==> src/rtl/serial_subtractor_ctrl_pkg.sv <==
// Shared definitions for the bit-serial subtractor controller.
// FSM state encodings and the default operand width.
package serial_subtractor_ctrl_pkg;

   localparam int DEFAULT_WIDTH = 8;

   typedef enum logic [1:0] {
      IDLE  = 2'd0,
      SHIFT = 2'd1,
      DONE  = 2'd2
   } state_t;

endpackage

==> src/rtl/full_subtractor_cell.sv <==
// One-bit full subtractor built from two half subtractors.
// d = a - b - bin, bout set when the step needs to borrow.
module half_subtractor (
   input  logic a,
   input  logic b,
   output logic d,
   output logic bout
);

   // Difference and borrow of a single a - b step
   always_comb begin
      d    = a ^ b;
      bout = ~a & b;
   end

endmodule

module full_subtractor_cell (
   input  logic a,
   input  logic b,
   input  logic bin,
   output logic d,
   output logic bout
);

   logic d1;
   logic b1;
   logic b2;

   half_subtractor u_hs0 (
      .a    (a),
      .b    (b),
      .d    (d1),
      .bout (b1)
   );

   half_subtractor u_hs1 (
      .a    (d1),
      .b    (bin),
      .d    (d),
      .bout (b2)
   );

   // Either stage borrowing means the cell borrows
   always_comb begin
      bout = b1 | b2;
   end

endmodule

==> src/rtl/serial_subtractor_ctrl.sv <==
// Bit-serial A - B, LSB first, one full-subtractor step per clock.
// start/busy/done handshake; Y and borrow held between results.
module serial_subtractor_ctrl
   import serial_subtractor_ctrl_pkg::*;
#(
   parameter int WIDTH = DEFAULT_WIDTH
) (
   input  logic             clk,
   input  logic             rst_n,
   input  logic             start,
   input  logic [WIDTH-1:0] A,
   input  logic [WIDTH-1:0] B,
   output logic             busy,
   output logic             done,
   output logic [WIDTH-1:0] Y,
   output logic             borrow
);

   localparam int CW = $clog2(WIDTH);
   localparam logic [CW-1:0] LAST = CW'(WIDTH - 1);

   state_t           state;
   logic [WIDTH-1:0] areg;
   logic [WIDTH-1:0] breg;
   logic [WIDTH-1:0] res;
   logic [CW-1:0]    cnt;
   logic             bff;
   logic             d;
   logic             bout;

   full_subtractor_cell u_cell (
      .a    (areg[0]),
      .b    (breg[0]),
      .bin  (bff),
      .d    (d),
      .bout (bout)
   );

   // Sequencer: capture, shift one bit per cycle, publish result
   always_ff @(posedge clk or negedge rst_n) begin
      if (!rst_n) begin
         state  <= IDLE;
         areg   <= '0;
         breg   <= '0;
         res    <= '0;
         cnt    <= '0;
         bff    <= 1'b0;
         busy   <= 1'b0;
         done   <= 1'b0;
         Y      <= '0;
         borrow <= 1'b0;
      end else begin
         unique case (state)
            IDLE: begin
               done <= 1'b0;
               if (start) begin
                  areg  <= A;
                  breg  <= B;
                  res   <= '0;
                  cnt   <= '0;
                  bff   <= 1'b0;
                  busy  <= 1'b1;
                  state <= SHIFT;
               end
            end
            SHIFT: begin
               res  <= {d, res[WIDTH-1:1]};
               areg <= {1'b0, areg[WIDTH-1:1]};
               breg <= {1'b0, breg[WIDTH-1:1]};
               bff  <= bout;
               if (cnt == LAST) begin
                  Y      <= {d, res[WIDTH-1:1]};
                  borrow <= bout;
                  busy   <= 1'b0;
                  done   <= 1'b1;
                  state  <= DONE;
               end else begin
                  cnt <= cnt + 1'b1;
               end
            end
            DONE: begin
               done  <= 1'b0;
               state <= IDLE;
            end
            default: begin
               busy  <= 1'b0;
               done  <= 1'b0;
               state <= IDLE;
            end
         endcase
      end
   end

endmodule

==> config.mk <==
export PLATFORM = asap7
export DESIGN_NAME = serial_subtractor_ctrl
export DESIGN_NICKNAME = d
export VERILOG_FILES = /design/src/rtl/serial_subtractor_ctrl_pkg.sv /design/src/rtl/full_subtractor_cell.sv /design/src/rtl/serial_subtractor_ctrl.sv
export SDC_FILE = /design/constraint.sdc
export NUM_CORES = 1
export LEC_CHECK = 0
export BUFFER_PORTS_ARGS = -buffer_cell BUFx2_ASAP7_75t_R
export CELL_PAD_IN_SITES_DETAIL_PLACEMENT = 1
export CELL_PAD_IN_SITES_GLOBAL_PLACEMENT = 1
export CORE_MARGIN = 1
export CORE_UTILIZATION = 46
export CORNER = TC
export DETAILED_ROUTE_END_ITERATION = 7
export GPL_ROUTABILITY_DRIVEN = 0
export PLACE_DENSITY = 0.83
export SYNTH_ARGS = -nofsm -noshare
export SYNTH_HDL_FRONTEND = slang
export SYNTH_HIERARCHICAL = 1
export SYNTH_MINIMUM_KEEP_SIZE = 0
export SYNTH_SLANG_ARGS = --single-unit
==> constraint.sdc <==
# times in ps, capacitances in fF
create_clock -name clk -period 310 [get_ports clk]
set_input_delay 77.5 -clock clk [delete_from_list [all_inputs] [get_ports clk]]
set_output_delay 77.5 -clock clk [all_outputs]
set_load 10 [all_outputs]
==> results of run 1 <==
[cell usage after synthesis]
cell type	instances	area, um^2
BUFx12f_ASAP7_75t_R	1	0.262
XOR2x1_ASAP7_75t_R	2	0.350
AND3x1_ASAP7_75t_R	1	0.0875
AOI21x1_ASAP7_75t_R	17	1.98
AO21x2_ASAP7_75t_R	1	0.102
OR3x2_ASAP7_75t_R	2	0.204
OR3x1_ASAP7_75t_R	15	1.31
BUFx3_ASAP7_75t_R	1	0.0875
DFFASRHQNx1_ASAP7_75t_R	40	15.2
OR2x6_ASAP7_75t_R	1	0.175
OAI21x1_ASAP7_75t_R	2	0.233
NAND2x1_ASAP7_75t_R	9	0.787
INVx5_ASAP7_75t_R	1	0.102
BUFx2_ASAP7_75t_R	7	0.510
TIEHIx1_ASAP7_75t_R	1	0.0437
NOR2x1_ASAP7_75t_R	1	0.0875
AO21x1_ASAP7_75t_R	5	0.437
OA21x2_ASAP7_75t_R	10	1.02
AO22x1_ASAP7_75t_R	1	0.131
OA211x2_ASAP7_75t_R	14	1.63
INVx1_ASAP7_75t_R	36	1.57
AND2x2_ASAP7_75t_R	6	0.525
OAI22x1_ASAP7_75t_R	6	0.875
AO32x1_ASAP7_75t_R	4	0.467
[cell families after synthesis]
logic type / count (synthesis)
compound gates: 60
buf+inv: 46
flops: 40
simple gates: 35
xor+xnor: 2
other cells: 1
[registers in the layout, summed over array words and instances (netlist names)]
register  count
Y             8
areg          8
bff           1
borrow        1
breg          8
busy          1
cnt           3
done          1
res           7
state         2
[layer usage]
metal / global-route usage / vias up / wire length, um / share of wire
M7: 0 / - / 0 / 0
M6: 0 / 0 / 0 / 0
M5: 0.0282 / 0 / 22 / 0.044
M4: 0.0233 / 30 / 40 / 0.080
M3: 0.132 / 93 / 247 / 0.50
M2: 0.145 / 1054 / 186 / 0.37
M1: - / 709 / - / -
[critical path: stages, from the launching register on]
cell                     delay (ps)
DFFASRHQNx1_ASAP7_75t_R          85
OR3x2_ASAP7_75t_R                51
OR3x2_ASAP7_75t_R                47
INVx5_ASAP7_75t_R                23
AND2x2_ASAP7_75t_R               26
AO21x2_ASAP7_75t_R               16
[where the power goes]
group | switching, uW | total, uW | internal, uW
Clock | 52.7 | 83.0 | 30.4
Sequential | 55.6 | 316 | 260
Combinational | 283 | 491 | 208
Total | 391 | 890 | 499
[final timing paths]
kind | to | cells after the start
max reg2reg | borrow$_DFFE_PN0P_ | 5
max in group asynchronous | res[4]$_DFFE_PN0P_ | 1
max | borrow$_DFFE_PN0P_ | 5
min reg2reg | areg[1]$_DFFE_PN0P_ | 1
min in group asynchronous | areg[4]$_DFFE_PN0P_ | 1
min | breg[7]$_DFFE_PN0P_ | 2
[layout make-up]
type / count / area [um^2] / share of cell area
clock inverter: 2 / 0.175 / 0.00517
tie: 40 / 1.75 / 0.0517
sequential: 40 / 15.2 / 0.448
timing repair buffer: 33 / 2.46 / 0.0729
tap: 56 / 1.63 / 0.0483
multi-input combinational: 97 / 10.4 / 0.308
clock buffer: 6 / 0.539 / 0.0160
inverter: 37 / 1.68 / 0.0496
[through the flow]
stage	total power, uW	hold slack [ps]
global route	923	36.6
finish	890	39.9
detailed placement	815	57.9
floorplan	756	55.6
global placement	808	57.3
CTS	895	38.6
==> flow_metrics.env, run 1 <==
export IMPL_design_core_area_um2=58.8
export IMPL_drt_pre_antenna_iters=2
export IMPL_setup_tns_ps=0
export IMPL_antenna_left=0
export IMPL_most_common_layout_cells="40 x DFFASRHQNx1_ASAP7_75t_R, 40 x TIEHIx1_ASAP7_75t_R, 36 x INVx1_ASAP7_75t_R, 34 x BUFx2_ASAP7_75t_R, 17 x AOI21x1_ASAP7_75t_R"
export IMPL_clock_tree_buffer_depth=2
export IMPL_num_nets_final=273
export IMPL_vias=1886
export IMPL_clkTransAtPathRegs_ps=38
export IMPL_detailed_place_hpwl_um=366
export IMPL_drtIter0Drc=25
export IMPL_synth_fa_ha_area_frac=0
export IMPL_synth_warnings=35
export IMPL_post_cts_repair_setup_buffers=0
export IMPL_syn_avg_cell_area_um2=0.153
export IMPL_clock_fmax_mhz=3800
export IMPL_placement_cell_area_um2=33.1
export IMPL_tritoncts="done"
export IMPL_ys_seq_elements=40
export IMPL_worst_slew_margin_rel=0.452
export IMPL_leakage_uw=0.0197
export IMPL_grt_overflow_total=0
export IMPL_clock_tree_root_cell="BUFx2_ASAP7_75t_R"
export IMPL_final_area_um2=33.8
export IMPL_worst_skew_pair_late_latency_ps=55
export IMPL_max_cap_viol_count=0
export IMPL_hold_path_startpoint="B[7]"
export IMPL_synth_compound_area_frac=0.244
export IMPL_crit_required_ps=351
export IMPL_path_class="register to register"
export IMPL_final_setup_skew_ps=4.68
export IMPL_number_of_top_level_design_ports=30
export IMPL_min_period_ps=263
export IMPL_finalHoldViolCount=0
export IMPL_port_buffers=29
export IMPL_antenna_diodes=0
export IMPL_worstHoldPathType="primary input to register"
export IMPL_p_per_area_nw_per_um2=26300
export IMPL_clock_tree_htree_level_count=2
export IMPL_vertical_die_dimension_um=9.82
export IMPL_slew_at_the_pin_with_the_worst_max_slew_slack_ps=175
export IMPL_drv_slew=0
export IMPL_die_area_um2=96.5
export IMPL_critPathLaunchType="register"
export IMPL_dominant_combinational_cell_family_by_area_after_synthesis="compound AO/OA/AOI/OAI gates"
export IMPL_setup_viol=0
export IMPL_ff2ff_setup_slack_ps=47
export IMPL_routed_wl_um=497
export IMPL_grt_pass1_vias=1830
export IMPL_place_detailed_instances=303
export IMPL_dpl_worst_slack_ps=52.9
export IMPL_cts_resized_gates=0
export IMPL_clock_sink_count=40
export IMPL_cp_arrival_ps=303
export IMPL_hold_buffers=0
export IMPL_layout_setup_ws_ps=47.1
export IMPL_endpoint_kind="register"
export IMPL_run_status="finished clean"
export IMPL_layout_core_utilization=0.575
export IMPL_routed_vias_inst=6.06
export IMPL_synth_cell_type_count=24
export IMPL_layout_drive_gt1_share=0.298
export IMPL_track_usage=0.0670
export IMPL_die_x_um=9.82
export IMPL_area_growth_pct=20.1
export IMPL_drcViolationCount=0
export IMPL_worst_path_max_fanout=17
export IMPL_power_ir_vdd_worst_mv=4.83
export IMPL_rsz0062_at_grt="false"
export IMPL_fillCellCount=421
export IMPL_post_synth_and_or_nand_nor_area_fraction=0.113
export IMPL_synthesis_area_um2=28.2
export IMPL_startpoint="cnt[0]$_DFFE_PN0P_"
export IMPL_synth_sequential_area_ratio=0.539
export IMPL_initial_core_util=0.479
export IMPL_number_of_standard_cells_after_synthesis=184
export IMPL_reg2reg_from="cnt[0]$_DFFE_PN0P_"
export IMPL_grt_first_pass_wirelength_um=832
export IMPL_period_share=0.848
export IMPL_layoutNonFillerInstCount=311
export IMPL_synth_xor_xnor_area_share=0.0124
export IMPL_cts_buffers=5
export IMPL_core_rowCount=28
export IMPL_grt_start_max_net_pins=41
export IMPL_average_wire_per_cell_in_the_routed_design_um=1.60
Power figures use the tool's default switching activity.
==> inputs of run 2 (changes only) <==
--- a/config.mk
+++ b/config.mk
@@ -9,11 +9,11 @@
 export CELL_PAD_IN_SITES_DETAIL_PLACEMENT = 1
 export CELL_PAD_IN_SITES_GLOBAL_PLACEMENT = 1
 export CORE_MARGIN = 1
-export CORE_UTILIZATION = 46
+export CORE_UTILIZATION = 42
 export CORNER = TC
 export DETAILED_ROUTE_END_ITERATION = 7
 export GPL_ROUTABILITY_DRIVEN = 0
-export PLACE_DENSITY = 0.83
+export PLACE_DENSITY = 0.8
 export SYNTH_ARGS = -nofsm -noshare
 export SYNTH_HDL_FRONTEND = slang
 export SYNTH_HIERARCHICAL = 1
==> constraint.sdc (replaced) <==
# times in ps, capacitances in fF
create_clock -name clk -period 213 [get_ports clk]
set_input_delay 53.25 -clock clk [delete_from_list [all_inputs] [get_ports clk]]
set_output_delay 53.25 -clock clk [all_outputs]
set_load 10 [all_outputs]
==> flow_metrics.env, run 2 (synthesis results as in run 1) <==
export IMPL_crit_required_ps=256
export IMPL_clock_tree_root_cell="BUFx2_ASAP7_75t_R"
export IMPL_grt_first_pass_wirelength_um=954
export IMPL_multiInputGateArea_um2=10.9
export IMPL_final_setup_skew_ps=5.59
export IMPL_number_of_top_level_design_ports=30
export IMPL_clock_fmax_mhz=4370
export IMPL_run_status="complete, but fails checks"
export IMPL_vias=2115
export IMPL_clock_tree_htree_level_count=2
export IMPL_worst_path_max_fanout=5
export IMPL_routed_wl_um=597
export IMPL_violations_in_the_final_reports="setup timing"
export IMPL_p_sw_frac=0.407
export IMPL_port_buffers=29
export IMPL_setup_tns_ps=-197
export IMPL_period_share=1.08
export IMPL_cp_arrival_ps=271
export IMPL_power_sequential_fraction=0.290
export IMPL_slew_at_the_pin_with_the_worst_max_slew_slack_ps=74.0
export IMPL_clkTransAtPathRegs_ps=42
export IMPL_detailed_place_hpwl_um=396
export IMPL_crit_family="simple AND/OR/NAND/NOR gates"
export IMPL_grt_overflow_total=0
export IMPL_p_per_area_nw_per_um2=39700
export IMPL_die_x_um=10.2
export IMPL_area_growth_pct=42.6
export IMPL_layout_drive_gt1_share=0.444
export IMPL_setup_viol=33
export IMPL_power_spent_charging_and_discharging_nets_uw=650
export IMPL_seq_area_um2=15.2
export IMPL_track_usage=0.0749
export IMPL_fillCellCount=504
export IMPL_num_nets_final=320
export IMPL_vertical_die_dimension_um=10.2
export IMPL_clkPwrFrac=0.078
export IMPL_worst_slew_margin_rel=0.769
export IMPL_dpl_worst_slack_ps=-6.73
export IMPL_leakage_uw=0.0298
export IMPL_p_comb_frac=0.632
export IMPL_layout_setup_ws_ps=-16.0
export IMPL_most_common_layout_cells="40 x DFFASRHQNx1_ASAP7_75t_R, 40 x TIEHIx1_ASAP7_75t_R, 32 x BUFx3_ASAP7_75t_R, 27 x INVx1_ASAP7_75t_R, 25 x BUFx6f_ASAP7_75t_R"
export IMPL_die_area_um2=104
export IMPL_grt_pass1_vias=2104
export IMPL_endpoint_kind="register"
export IMPL_critical_path_cell_chain="OR3x2, OR3x2, INVx5, AND2x4, AO21x2"
export IMPL_cts_buffers=5
export IMPL_min_period_ps=229
export IMPL_core_rowCount=30
export IMPL_drtIter0Drc=30
export IMPL_layout_core_utilization=0.608
export IMPL_average_wire_per_cell_in_the_routed_design_um=1.65
export IMPL_worst_skew_pair_late_latency_ps=56
export IMPL_drcViolationCount=0
export IMPL_worstPathBufferInverterCount=1
export IMPL_timing_critical_path_mode_cell="OR3x2_ASAP7_75t_R"
export IMPL_antenna_diodes=0
export IMPL_drv_slew=0
export IMPL_clock_tree_buffer_depth=2
export IMPL_layout_top_registers="Y (8), areg (8), breg (8)"
export IMPL_finalHoldViolCount=0
export IMPL_max_cap_viol_count=0
export IMPL_critPathLaunchType="register"
export IMPL_power_ir_vdd_worst_mv=8.00
export IMPL_design_core_area_um2=66.0
export IMPL_clock_sink_count=40
export IMPL_initial_core_util=0.426
export IMPL_worstHoldPathType="primary input to async pin"
export IMPL_tritoncts="done"
export IMPL_cpPeakStageDelay_ps=69
export IMPL_critical_path_slowest_cell="DFFASRHQNx1_ASAP7_75t_R"
export IMPL_antenna_left=0
export IMPL_path_class="register to register"
export IMPL_drt_pre_antenna_iters=4
export IMPL_routed_vias_inst=5.84
export IMPL_rsz0062_at_grt="true"
export IMPL_grt_start_max_net_pins=25
export IMPL_cell_internal_pwr_uw=945
==> run 2: worst reg2reg max path, stage by stage (launching register included) <==
cell                     delay (ps)
DFFASRHQNx1_ASAP7_75t_R          69
OR3x2_ASAP7_75t_R                41
OR3x2_ASAP7_75t_R                52
INVx5_ASAP7_75t_R                19
AND2x4_ASAP7_75t_R               21
AO21x2_ASAP7_75t_R               15
==> run 2: layout make-up <==
| cell class | instances | area share |
|---|---|---|
| tie cells | 40 | 0.0436 |
| repair buffers | 77 | 0.198 |
| inverters | 37 | 0.0450 |
| well taps | 60 | 0.0436 |
| flip-flops and latches | 40 | 0.378 |
| clock inverters | 2 | 0.00399 |
| repair inverters | 2 | 0.00363 |
| clock buffers | 6 | 0.0142 |
| multi-input cells | 98 | 0.271 |
==> run 2: power groups by stage <==
stage,clock network [uW],logic [uW],registers (uW)
floorplan,0,643,461
global placement,0,793,461
detailed placement,0,803,464
CTS,124,941,458
global route,131,1050,469
finish,125,1010,463
==> run 2: routing by layer <==
metal	global-route usage	up-vias	routed length, um
M3	0.160	86	324
M7	0	-	0
M4	0.0153	30	31
M2	0.157	1196	215
M6	0	0	0
M1	-	803	-
M5	0.0327	0	26
==> run 2: stage by stage <==
step / hold slack, ps / power, uW / area [um^2] / instances
2_1_floorplan: 32.1 / 1100 / 29.9 / 223
3_3_place_gp: 57.4 / 1250 / 35.1 / 326
3_5_place_dp: 57.8 / 1270 / 35.1 / 326
4_1_cts: 13.9 / 1520 / 38.7 / 354
5_1_grt: 9.86 / 1650 / 40.2 / 362
6_report: 10.7 / 1600 / 40.2 / 362
==> run 2: repair_timing <==
action                                  CTS  global route
gates resized for setup                  47            16
cloned                                    4             0
endpoints found under the hold margin    16             0
endpoints found under the setup margin   39            42
setup buffers                            15             8
hold buffers                              1             0
pin swaps                                15            10
==> run 2: path summary, 6_finish.rpt <==
path	cells after the start	start	slack, ps	to
worst max-delay path	5	cnt[1]$_DFFE_PN0P_	-16	borrow$_DFFE_PN0P_
worst min-delay path	2	rst_n	11	Y[7]$_DFFE_PN0P_
worst max register to register	5	cnt[1]$_DFFE_PN0P_	-16	borrow$_DFFE_PN0P_
worst min register to register	1	areg[6]$_DFFE_PN0P_	55	areg[6]$_DFFE_PN0P_
max in group asynchronous	3	rst_n	129	areg[5]$_DFFE_PN0P_
min in group clk	2	A[7]	15	areg[7]$_DFFE_PN0P_
